`src/rtl/multicycle_control.sv`:
```
// Multicycle RV32I main control FSM: sequences fetch/decode/execute/mem/writeback over a
// shared memory port, with bounded mem_ready waits and a sticky, absorbing fault state.
module multicycle_control #(
  parameter int MAX_WAIT   = 15,
  parameter int WAIT_W     = 8,
  parameter int EN_JAL_LUI = 1
) (
  input  logic       clk,
  input  logic       rst_n,
  input  logic [6:0] opcode,
  input  logic       zero,
  input  logic       mem_ready,
  output logic       pc_write,
  output logic       adr_src,
  output logic       mem_read,
  output logic       mem_write,
  output logic       ir_write,
  output logic       reg_write,
  output logic [1:0] result_src,
  output logic [1:0] alu_src_a,
  output logic [1:0] alu_src_b,
  output logic [1:0] alu_op,
  output logic       fault,
  output logic [3:0] state_dbg
);

  typedef enum logic [3:0] {
    S_FETCH    = 4'd0,
    S_DECODE   = 4'd1,
    S_MEMADR   = 4'd2,
    S_MEMREAD  = 4'd3,
    S_MEMWB    = 4'd4,
    S_MEMWRITE = 4'd5,
    S_EXECR    = 4'd6,
    S_EXECI    = 4'd7,
    S_ALUWB    = 4'd8,
    S_BEQ      = 4'd9,
    S_JAL      = 4'd10,
    S_LUI      = 4'd11,
    S_FAULT    = 4'd15
  } state_t;

  localparam logic [6:0] OP_LOAD   = 7'b0000011;
  localparam logic [6:0] OP_STORE  = 7'b0100011;
  localparam logic [6:0] OP_RTYPE  = 7'b0110011;
  localparam logic [6:0] OP_ITYPE  = 7'b0010011;
  localparam logic [6:0] OP_BRANCH = 7'b1100011;
  localparam logic [6:0] OP_JAL    = 7'b1101111;
  localparam logic [6:0] OP_LUI    = 7'b0110111;

  localparam logic [WAIT_W-1:0] WAIT_LAST = WAIT_W'(MAX_WAIT - 1);
  localparam logic [WAIT_W-1:0] WAIT_MAX  = WAIT_W'(MAX_WAIT);

  state_t            state;
  state_t            state_nxt;
  logic [WAIT_W-1:0] wait_cnt;
  logic              mem_state;
  logic              timeout;

  assign mem_state = (state == S_FETCH) || (state == S_MEMREAD) || (state == S_MEMWRITE);
  // A completing handshake in the last allowed cycle beats the timeout.
  assign timeout   = mem_state && !mem_ready && (wait_cnt == WAIT_LAST);

  always_comb begin
    state_nxt = state;
    case (state)
      S_FETCH:    if (mem_ready) state_nxt = S_DECODE;
                  else if (timeout) state_nxt = S_FAULT;
      S_DECODE: begin
        case (opcode)
          OP_LOAD, OP_STORE: state_nxt = S_MEMADR;
          OP_RTYPE:          state_nxt = S_EXECR;
          OP_ITYPE:          state_nxt = S_EXECI;
          OP_BRANCH:         state_nxt = S_BEQ;
          OP_JAL:            state_nxt = (EN_JAL_LUI != 0) ? S_JAL : S_FAULT;
          OP_LUI:            state_nxt = (EN_JAL_LUI != 0) ? S_LUI : S_FAULT;
          default:           state_nxt = S_FAULT;
        endcase
      end
      S_MEMADR:   state_nxt = (opcode == OP_LOAD) ? S_MEMREAD : S_MEMWRITE;
      S_MEMREAD:  if (mem_ready) state_nxt = S_MEMWB;
                  else if (timeout) state_nxt = S_FAULT;
      S_MEMWB:    state_nxt = S_FETCH;
      S_MEMWRITE: if (mem_ready) state_nxt = S_FETCH;
                  else if (timeout) state_nxt = S_FAULT;
      S_EXECR:    state_nxt = S_ALUWB;
      S_EXECI:    state_nxt = S_ALUWB;
      S_ALUWB:    state_nxt = S_FETCH;
      S_BEQ:      state_nxt = S_FETCH;
      S_JAL:      state_nxt = S_ALUWB;
      S_LUI:      state_nxt = S_FETCH;
      default:    state_nxt = S_FAULT;
    endcase
  end

  always_ff @(posedge clk or negedge rst_n) begin
    if (!rst_n) begin
      state    <= S_FETCH;
      wait_cnt <= '0;
    end else begin
      state <= state_nxt;
      if (!mem_state || mem_ready || (state_nxt != state))
        wait_cnt <= '0;
      else if (wait_cnt != WAIT_MAX)
        wait_cnt <= wait_cnt + WAIT_W'(1);
    end
  end

  // Outputs are gated by rst_n so an in-flight strobe drops the moment reset asserts.
  always_comb begin
    pc_write   = 1'b0;
    adr_src    = 1'b0;
    mem_read   = 1'b0;
    mem_write  = 1'b0;
    ir_write   = 1'b0;
    reg_write  = 1'b0;
    result_src = 2'b00;
    alu_src_a  = 2'b00;
    alu_src_b  = 2'b00;
    alu_op     = 2'b00;
    fault      = 1'b0;
    state_dbg  = 4'd0;
    if (rst_n) begin
      state_dbg = state;
      case (state)
        S_FETCH: begin
          mem_read   = 1'b1;
          alu_src_b  = 2'b10;
          result_src = 2'b10;
          ir_write   = mem_ready;
          pc_write   = mem_ready;
        end
        S_DECODE: begin
          alu_src_a = 2'b01;
          alu_src_b = 2'b01;
        end
        S_MEMADR: begin
          alu_src_a = 2'b10;
          alu_src_b = 2'b01;
        end
        S_MEMREAD: begin
          mem_read = 1'b1;
          adr_src  = 1'b1;
        end
        S_MEMWB: begin
          reg_write  = 1'b1;
          result_src = 2'b01;
        end
        S_MEMWRITE: begin
          mem_write = 1'b1;
          adr_src   = 1'b1;
        end
        S_EXECR: begin
          alu_src_a = 2'b10;
          alu_op    = 2'b10;
        end
        S_EXECI: begin
          alu_src_a = 2'b10;
          alu_src_b = 2'b01;
          alu_op    = 2'b11;
        end
        S_ALUWB:  reg_write = 1'b1;
        S_BEQ: begin
          alu_src_a = 2'b10;
          alu_op    = 2'b01;
          pc_write  = zero;
        end
        S_JAL: begin
          alu_src_a = 2'b01;
          alu_src_b = 2'b10;
          pc_write  = 1'b1;
        end
        S_LUI: begin
          reg_write  = 1'b1;
          result_src = 2'b11;
        end
        S_FAULT:  fault = 1'b1;
        default:  fault = 1'b1;
      endcase
    end
  end

endmodule

```
`config.mk`:
```
export PLATFORM = asap7
export DESIGN_NAME = multicycle_control
export DESIGN_NICKNAME = d
export VERILOG_FILES = /design/src/rtl/multicycle_control.sv
export SDC_FILE = /design/constraint.sdc
export NUM_CORES = 1
export LEC_CHECK = 0
export ABC_CLOCK_PERIOD_IN_PS = 420
export BUFFER_PORTS_ARGS = -buffer_cell BUFx4_ASAP7_75t_R
export CORE_MARGIN = 1.2
export CORE_UTILIZATION = 50
export CORNER = BC
export CTS_BUF_LIST = BUFx4_ASAP7_75t_R BUFx8_ASAP7_75t_R BUFx16f_ASAP7_75t_R
export DETAILED_ROUTE_END_ITERATION = 10
export PLACE_DENSITY = 0.87
export SLEW_MARGIN = 10
export SYNTH_ARGS = -nofsm -noshare
export SYNTH_HDL_FRONTEND = slang
export SYNTH_SLANG_ARGS = --single-unit
```
`constraint.sdc`:
```
# times in ps, capacitances in fF
create_clock -name clk -period 420 [get_ports clk]
set_input_delay 21 -clock clk [delete_from_list [all_inputs] [get_ports clk]]
set_output_delay 21 -clock clk [all_outputs]
set_load 1 [all_outputs]
```
After elaboration in Yosys (flattened, before gate mapping):

Index checks and enable logic that the tools add are counted.

* flip-flop bits (word level): 12
* output and inout port bits: 19

* equality and inequality tests: 21
* add/subtract/negate cells: 1
* muxes and demuxes: 32
* reductions and logical operators: 21

Operators by type and width (number)
* case mux 4 bit (7 select lines): 1
* case mux 4 bit (6 select lines): 1
* == test 7 x 6 -> 1 bit (second input constant): 3
* two-way mux 4 bit: 5
* == test 4 x 3 -> 1 bit (second input constant): 4
* == test 4 bit (second input constant): 4
* two-way mux 8 bit: 2
* == test 7 bit (second input constant): 2
* two-way mux 1 bit: 13
* case mux 2 bit (3 select lines): 2
* OR reduction 12 bit: 1
* OR reduction 2 bit: 5
* OR reduction 3 bit: 3
* adder 8 x 1 -> 8 bit (second input constant): 1
* == test 4 x 2 -> 1 bit (second input constant): 2
* == test 8 x 4 -> 1 bit (second input constant): 1
* two-way mux 2 bit: 4
* != test 8 x 4 -> 1 bit (second input constant): 1
* case mux 2 bit (2 select lines): 2
* OR reduction 4 bit: 2
* == test 7 x 2 -> 1 bit (second input constant): 1
* == test 7 x 5 -> 1 bit (second input constant): 1
* == test 4 x 1 -> 1 bit (second input constant): 1
* logical NOT 4 bit: 1
* 7 further kinds: 12

Depth between registers and ports, before layout:

Gate-level depths: netlist of run 1.

* depth in word-level cells: 11
* gate-level depth with buffers: 6

Worst setup path after synthesis of run 1:

No wires, ideal clock.

* kind: register to register
* from: register wait_cnt[1]
* to: register wait_cnt[7]
* setup slack: 242.3 ps
* setup time: 14.6 ps
* stages on the path, launching flop included: 6
* buffers on the path: 0
* arrival time: 163.1 ps
* path through: DFFASRHQNx1 -> OR4x1 -> OR3x1 -> NOR2x1 -> XNOR2x2 -> AND2x2

* word-level cells in the longest chain between the ends: 8

Ends and longest elaborated chain
* start, declared: line 56 `logic [WAIT_W-1:0] wait_cnt;`
* start signal, assigned: line 105 `wait_cnt <= wait_cnt + WAIT_W'(1);`
* == test 8 x 4 -> 1 bit: line 62 `assign timeout = mem_state && !mem_ready && (wait_cnt == WAIT_LAST);`
* logical AND 1 bit: line 62
* two-way mux 4 bit: line 68, 82, 85
* two-way mux 4 bit, on equally long branches: line 67, 81, 84
* case mux 4 bit (7 select lines): line 66 `case (state)`
* != test 4 bit: line 102 `if (!mem_state || mem_ready || (state_nxt != state))`
* logical OR 1 bit: line 102
* two-way mux 8 bit or nonzero test 2 bit (tied branches)

Parallel ways exist; a longest one is shown, timed or not. The select of a mux whose other input is x is not followed.
A chain may end at the register's enable or synchronous reset.

Final worst setup path of run 1:

* from: register state[2]
* to: output result_src[0]

* word-level cells in the longest chain between the ends: 3

Ends and longest elaborated chain
* start, declared: line 54 `state_t state;`
* start signal, assigned: line 101 `state <= state_nxt;`
* == test 4 bit, or another cell as far along: line 125 `case (state)`
* case mux 2 bit (3 select lines) (*): line 125
* two-way mux 2 bit (*): line 123 `if (rst_n) begin`
* end, declared: line 19 `output logic [1:0] result_src,`

Mark *: on every way between the ends. The rest lies on a longest branch, timed or not.

==> results of run 1 <==
## synthesized netlist by cell type
library cell and count:
AND2x2 17, AND3x1 25, AND3x4 1, AND4x1 6, AND5x1 1, AO21x1 9
AO221x1 2, AO32x1 2, AOI21x1 2, BUFx2 3, BUFx4f 3, DFFASRHQNx1 12
INVx1 10, INVx2 2, NAND2x1 6, NOR2x1 7, NOR3x1 1, OA211x2 5
OA21x2 7, OAI21x1 3, OR2x2 2, OR3x1 5, OR4x1 4, TIEHIx1 1
XNOR2x2 2, XOR2x1 1, XOR2x2 3
## worst register-to-register path: cells and delay by family, from the launching register on
family / cells / stage delay, ps
DFF: 1 / 79
AOI/OAI and AO/OA: 1 / 20
xor gates and xnor gates: 1 / 30
and+or+nand+nor: 3 / 64
## flip-flops by register name, summed over array words and instances, names as in the netlist
signal and count:
state 4, wait_cnt 8
## through the flow
step | power, W | hold WS (ps) | util (%) | setup WS (ps) | instances
after global routing | 0.000335 | 1.91 | 69.2 | 163 | 221
after global placement | 0.000277 | 30.1 | 67.5 | 216 | 216
after CTS | 0.000322 | 1.76 | 69.2 | 173 | 221
after floorplan | 0.000239 | 4.10 | - | 242 | 153
after detailed placement | 0.000280 | 30.1 | 67.5 | 212 | 216
final | 0.000322 | 1.49 | 69.2 | 170 | 221
## cell type report
class                   instances  area share [%]
inverters                      12            2.59
flip-flops and latches         12            21.3
well taps                      40            5.45
clock buffers                   4            2.25
repair buffers                 30            14.2
multi-input cells             111            51.8
tie cells                      12            2.45
## kinds of logic after synthesis
family          synth area share [%]
compound gates                  19.0
xor+xnor                        5.81
buf+inv                         6.68
flops                           27.1
other cells                    0.260
simple gates                    41.2
## layer usage
metal | track usage, % | up-vias
M2 | 13.3 | 788
M7 | 0 | -
M1 | - | 569
M3 | 14.5 | 85
M5 | 2.15 | 0
M6 | 0 | 0
M4 | 2.98 | 25
## power breakdown
group | switching (W) | internal [W]
Clock | 0.0000141 | 0.0000276
Combinational | 0.0000865 | 0.000117
Sequential | 0.0000328 | 0.0000441
Total | 0.000133 | 0.000189
## how the worst max path moves through the flow
stage	slack, ps	startpoint	endpoint
CTS	173	state[2]$_DFF_PN0_	result_src[0]
finish	170	state[2]$_DFF_PN0_	result_src[0]
floorplan	242	wait_cnt[1]$_DFFE_PN0P_	wait_cnt[7]$_DFFE_PN0P_
global placement	216	state[2]$_DFF_PN0_	result_src[0]
detailed placement	212	state[2]$_DFF_PN0_	result_src[0]
global route	163	state[2]$_DFF_PN0_	result_src[0]
==> flow_summary.ini, run 1 <==
[final_layout]
mostFrequentLayoutCells = BUFx4, AND3x1, AND2x2
stdcell_area_um2 = 21.4
regArea_um2 = 4.55
layout_commonest_cell = BUFx4
antenna_cells = 0
drive_gt1_share_pct = 40.3
multi_input_comb_area_um2 = 11.1
nNetsFinal = 193
area_delta_synth_final_pct = 27.3
fillCellCount = 187

[worst_setup_path]
cp_top_family = flip-flops
cp_common_cell = AND2x2
critPathMaxStageDelay_ps = 79
critPathBufInv = 2
worstReg2RegStart = state[2]$_DFF_PN0_
cp.required_ps = 399
ff2ff_setup_slack_ps = 214
crit_slowest_cell = DFFASRHQNx1
worst-path-max-fanout = 16
cp_cell_sequence = INVx1 -> AND2x2 -> AO21x1 -> AND2x2 -> BUFx4
r2r-end = wait_cnt[3]$_DFFE_PN0P_
critPathKind = reg2out
cp_data_arrival_time_ps = 229
startpoint_type = flip-flop
cp.depth = 5
endpoint_kind = output pin
reg2reg_depth = 5

[route]
post_drt_wl_per_cell_um = 1.62
drt-pass1-iter-count = 4
m2_length_um = 120
vias_per_cell = 6.64
route.vias.total = 1467
wl_um = 357
highest_layer = M5
drtIter0Drc = 42
ant_nets = 0
drc = 0
dr_wl_m4_um = 28
wl_m3_um = 191

[hold_path]
hold_path_class = in2async

[placement]
io_buffer_count = 29
gp_congestion = 0.520
dp_hpwl_um = 282
place_area_um2 = 20.8

[grt]
grt_pass1_wl_um = 613
track_usage_pct = 6.78
grt_pass1_vias = 1450
grt_max_degree = 29
gr-total-overflow = 0

[cts]
clock_latency_ps = 36
cts_buffers = 3
cts.clk_slew.worst_paths_ps = 12
cts_sinks = 12
cts_tree = done
post_cts_resized = 0
cts_hold_buf = 1
cts_htree_levels = 1
cts_root_buffer = BUFx4
cts_max_path_buffers = 2
cts_setup_buffers = 0

[sta]
final-hold-violation-count = 0
min_period_ps = 250
fmax_ghz = 4.00
slew_viol_final = 0
rsz0062_at_grt = no
setup_violations = 0
slew-limit-headroom_pct = 70.7
worstMarginPinSlew_ps = 93.8
clock_skew_ps = 1.55
finalCritPeriodShare_pct = 59.6
setup_tns_ps = 0

[synthesis]
avgSynthCellArea_um2 = 0.118
synth_cell_types = 27
post-synth-top-area-fraction_pct = 27.1
synthCells = 142
synth.area.top_cells = DFFASRHQNx1, AND3x1, AND2x2, AO21x1, OA21x2
ys_seq_area_share_pct = 27.1
yosysTopAreaCell = DFFASRHQNx1
syn_area_um2 = 16.8
synth-seq-cells = 12
yosysWarnings = 1

[status]
status = finished clean

[power]
p_leak_nw = 12.8
ir_drop_v = 0.00733
p_per_area_mw_per_mm2 = 15100

[floorplan]
die_w_um = 8.20
initial_core_util_pct = 54.4
rows = 20
ios = 30
design.core.area_um2 = 30.9
die_h_um = 8.20
die_area_um2 = 67.2

[job]
maxCapViolCount = 0
Note: power is estimated with default switching activity, not from simulation.
==> inputs of run 2 (changes only) <==
--- a/config.mk
+++ b/config.mk
@@ -5,7 +5,7 @@
 export SDC_FILE = /design/constraint.sdc
 export NUM_CORES = 1
 export LEC_CHECK = 0
-export ABC_CLOCK_PERIOD_IN_PS = 420
+export ABC_CLOCK_PERIOD_IN_PS = 245
 export BUFFER_PORTS_ARGS = -buffer_cell BUFx4_ASAP7_75t_R
 export CORE_MARGIN = 1.2
 export CORE_UTILIZATION = 50
==> constraint.sdc (replaced) <==
# times in ps, capacitances in fF
create_clock -name clk -period 245 [get_ports clk]
set_input_delay 12.25 -clock clk [delete_from_list [all_inputs] [get_ports clk]]
set_output_delay 12.25 -clock clk [all_outputs]
set_load 1 [all_outputs]
==> run 2 against run 1 <==
Worst hold slack better by 5.9 ps. Cell area is 0.34% higher. Count of clock-buffer cells in the layout is 1 lower. Critical endpoint is now reg_write. Final cell count is 0.90% higher. Clock power is 25% higher. Register-to-register slack worse by 160 ps. Largest cell class unchanged. Setup slack worse by 150 ps. Routed wire length stayed put.
==> flow_summary.ini, run 2 (synthesized netlist as in run 1, its figures left out) <==
[sta]
fmax_ghz = 4.40
setup_tns_ps = 0
setup_violations = 0
min_period_ps = 227
worstMarginPinSlew_ps = 74.4
final-hold-violation-count = 0
clock_skew_ps = 1.15
slew-limit-headroom_pct = 76.7
timing.final.ws_setup_ps = 17.9
rsz0062_at_grt = no
finalCritPeriodShare_pct = 92.7
slew_viol_final = 0

[worst_setup_path]
cp_data_arrival_time_ps = 215
cp.required_ps = 233
crit_slowest_cell = DFFASRHQNx1
critPathMaxStageDelay_ps = 71
cp_cell_sequence = INVx2 -> NAND2x1 -> AND4x1 -> OA21x2 -> BUFx4
critPathKind = reg2out
worst-path-max-fanout = 11
endpoint_kind = output pin
ff2ff_setup_slack_ps = 49
startpoint_type = flip-flop

[cts]
cts_tree = done
cts.clk_slew.worst_paths_ps = 12
clock_latency_ps = 36
post_cts_resized = 0
cts_htree_levels = 1
cts_hold_buf = 2
cts_sinks = 12
cts_setup_buffers = 0
cts_buffers = 3
cts_max_path_buffers = 2
cts_root_buffer = BUFx4

[grt]
grt_pass1_wl_um = 616
gr-total-overflow = 0
grt_pass1_vias = 1390
grt_max_degree = 18
track_usage_pct = 6.92

[floorplan]
rows = 20
design.core.area_um2 = 30.9
die_h_um = 8.20
die_area_um2 = 67.2
ios = 30
die_w_um = 8.20
initial_core_util_pct = 54.4

[route]
wl_um = 357
vias_per_cell = 6.60
drtIter0Drc = 43
drt-pass1-iter-count = 4
ant_nets = 0
drc = 0
post_drt_wl_per_cell_um = 1.60
route.vias.total = 1472

[final_layout]
antenna_cells = 0
regMostFlops = wait_cnt
final_core_util_pct = 69.5
area_delta_synth_final_pct = 27.8
largest_register_ffs = 8
mostFrequentLayoutCells = BUFx4, AND3x1, AND2x2
fillCellCount = 178
fin_cells = 223
reg_top3 = wait_cnt (8), state (4)
layout_commonest_cell = BUFx4
drive_gt1_share_pct = 41.0
nNetsFinal = 196

[placement]
gp_congestion = 0.506
dp_hpwl_um = 286
placed_cells = 218
place_worst_setup_slack_ps = 52.7
io_buffer_count = 29

[power]
p_per_area_mw_per_mm2 = 25200
ir_drop_v = 0.0120
p_leak_nw = 12.8
finalPower_w = 0.000541

[job]
maxCapViolCount = 0

[hold_path]
hold_path_class = in2reg

[status]
status = finished clean
-- run 2: power by group --
| group | internal, W | leakage [nW] | total (W) | switching (W) |
|---|---|---|---|---|
| clock network | 0.0000293 | 0.228 | 0.0000522 | 0.0000229 |
| logic | 0.000207 | 11.3 | 0.000370 | 0.000163 |
| registers | 0.0000756 | 1.25 | 0.000119 | 0.0000434 |
| total | 0.000312 | 12.8 | 0.000541 | 0.000229 |
-- run 2: worst paths after layout --
check,from,to,depth (start not counted)
max,state[1]$_DFF_PN0_,reg_write,5
min,opcode[1],state[0]$_DFF_PN0_,3
max reg2reg,state[1]$_DFF_PN0_,state[0]$_DFF_PN0_,5
min reg2reg,wait_cnt[5]$_DFFE_PN0P_,wait_cnt[5]$_DFFE_PN0P_,2
max in group asynchronous,rst_n,wait_cnt[7]$_DFFE_PN0P_,3
min in group asynchronous,rst_n,wait_cnt[2]$_DFFE_PN0P_,3
-- run 2: area by class of cell --
type,count,area (um^2),area share [%]
Multi-Input combinational cell,111,11.1,51.7
Sequential cell,12,4.55,21.2
Timing Repair Buffer,33,3.28,15.3
Tap cell,40,1.17,5.43
Inverter,12,0.554,2.58
Tie cell,12,0.525,2.44
Clock buffer,3,0.306,1.43
-- run 2: worst max-delay path: cells and delay by family, from the launching register on --
kind                   cells  cell delay [ps]
buffers and inverters      2               43
and+or+nand+nor            2               48
AOI/OAI and AO/OA          1               16
DFF                        1               71
-- run 2: through the flow --
step | instance area [um^2] | hold WS, ps
floorplan | 17.3 | -4.65
global placement | 21.0 | 21.7
detailed placement | 21.0 | 21.2
CTS | 21.5 | 7.27
global route | 21.5 | 7.39
finish | 21.5 | 7.37
-- run 2: per-layer routing --
layer / GRT usage (%) / up-vias / wire [um] / part of all wire (%)
M2: 14.7 / 780 / 123 / 34
M6: 0 / 0 / 0 / 0
M3: 13.7 / 92 / 185 / 52
M5: 2.78 / 0 / 18 / 5.0
M7: 0 / - / 0 / 0
M4: 2.68 / 26 / 29 / 8.1
M1: - / 574 / - / -
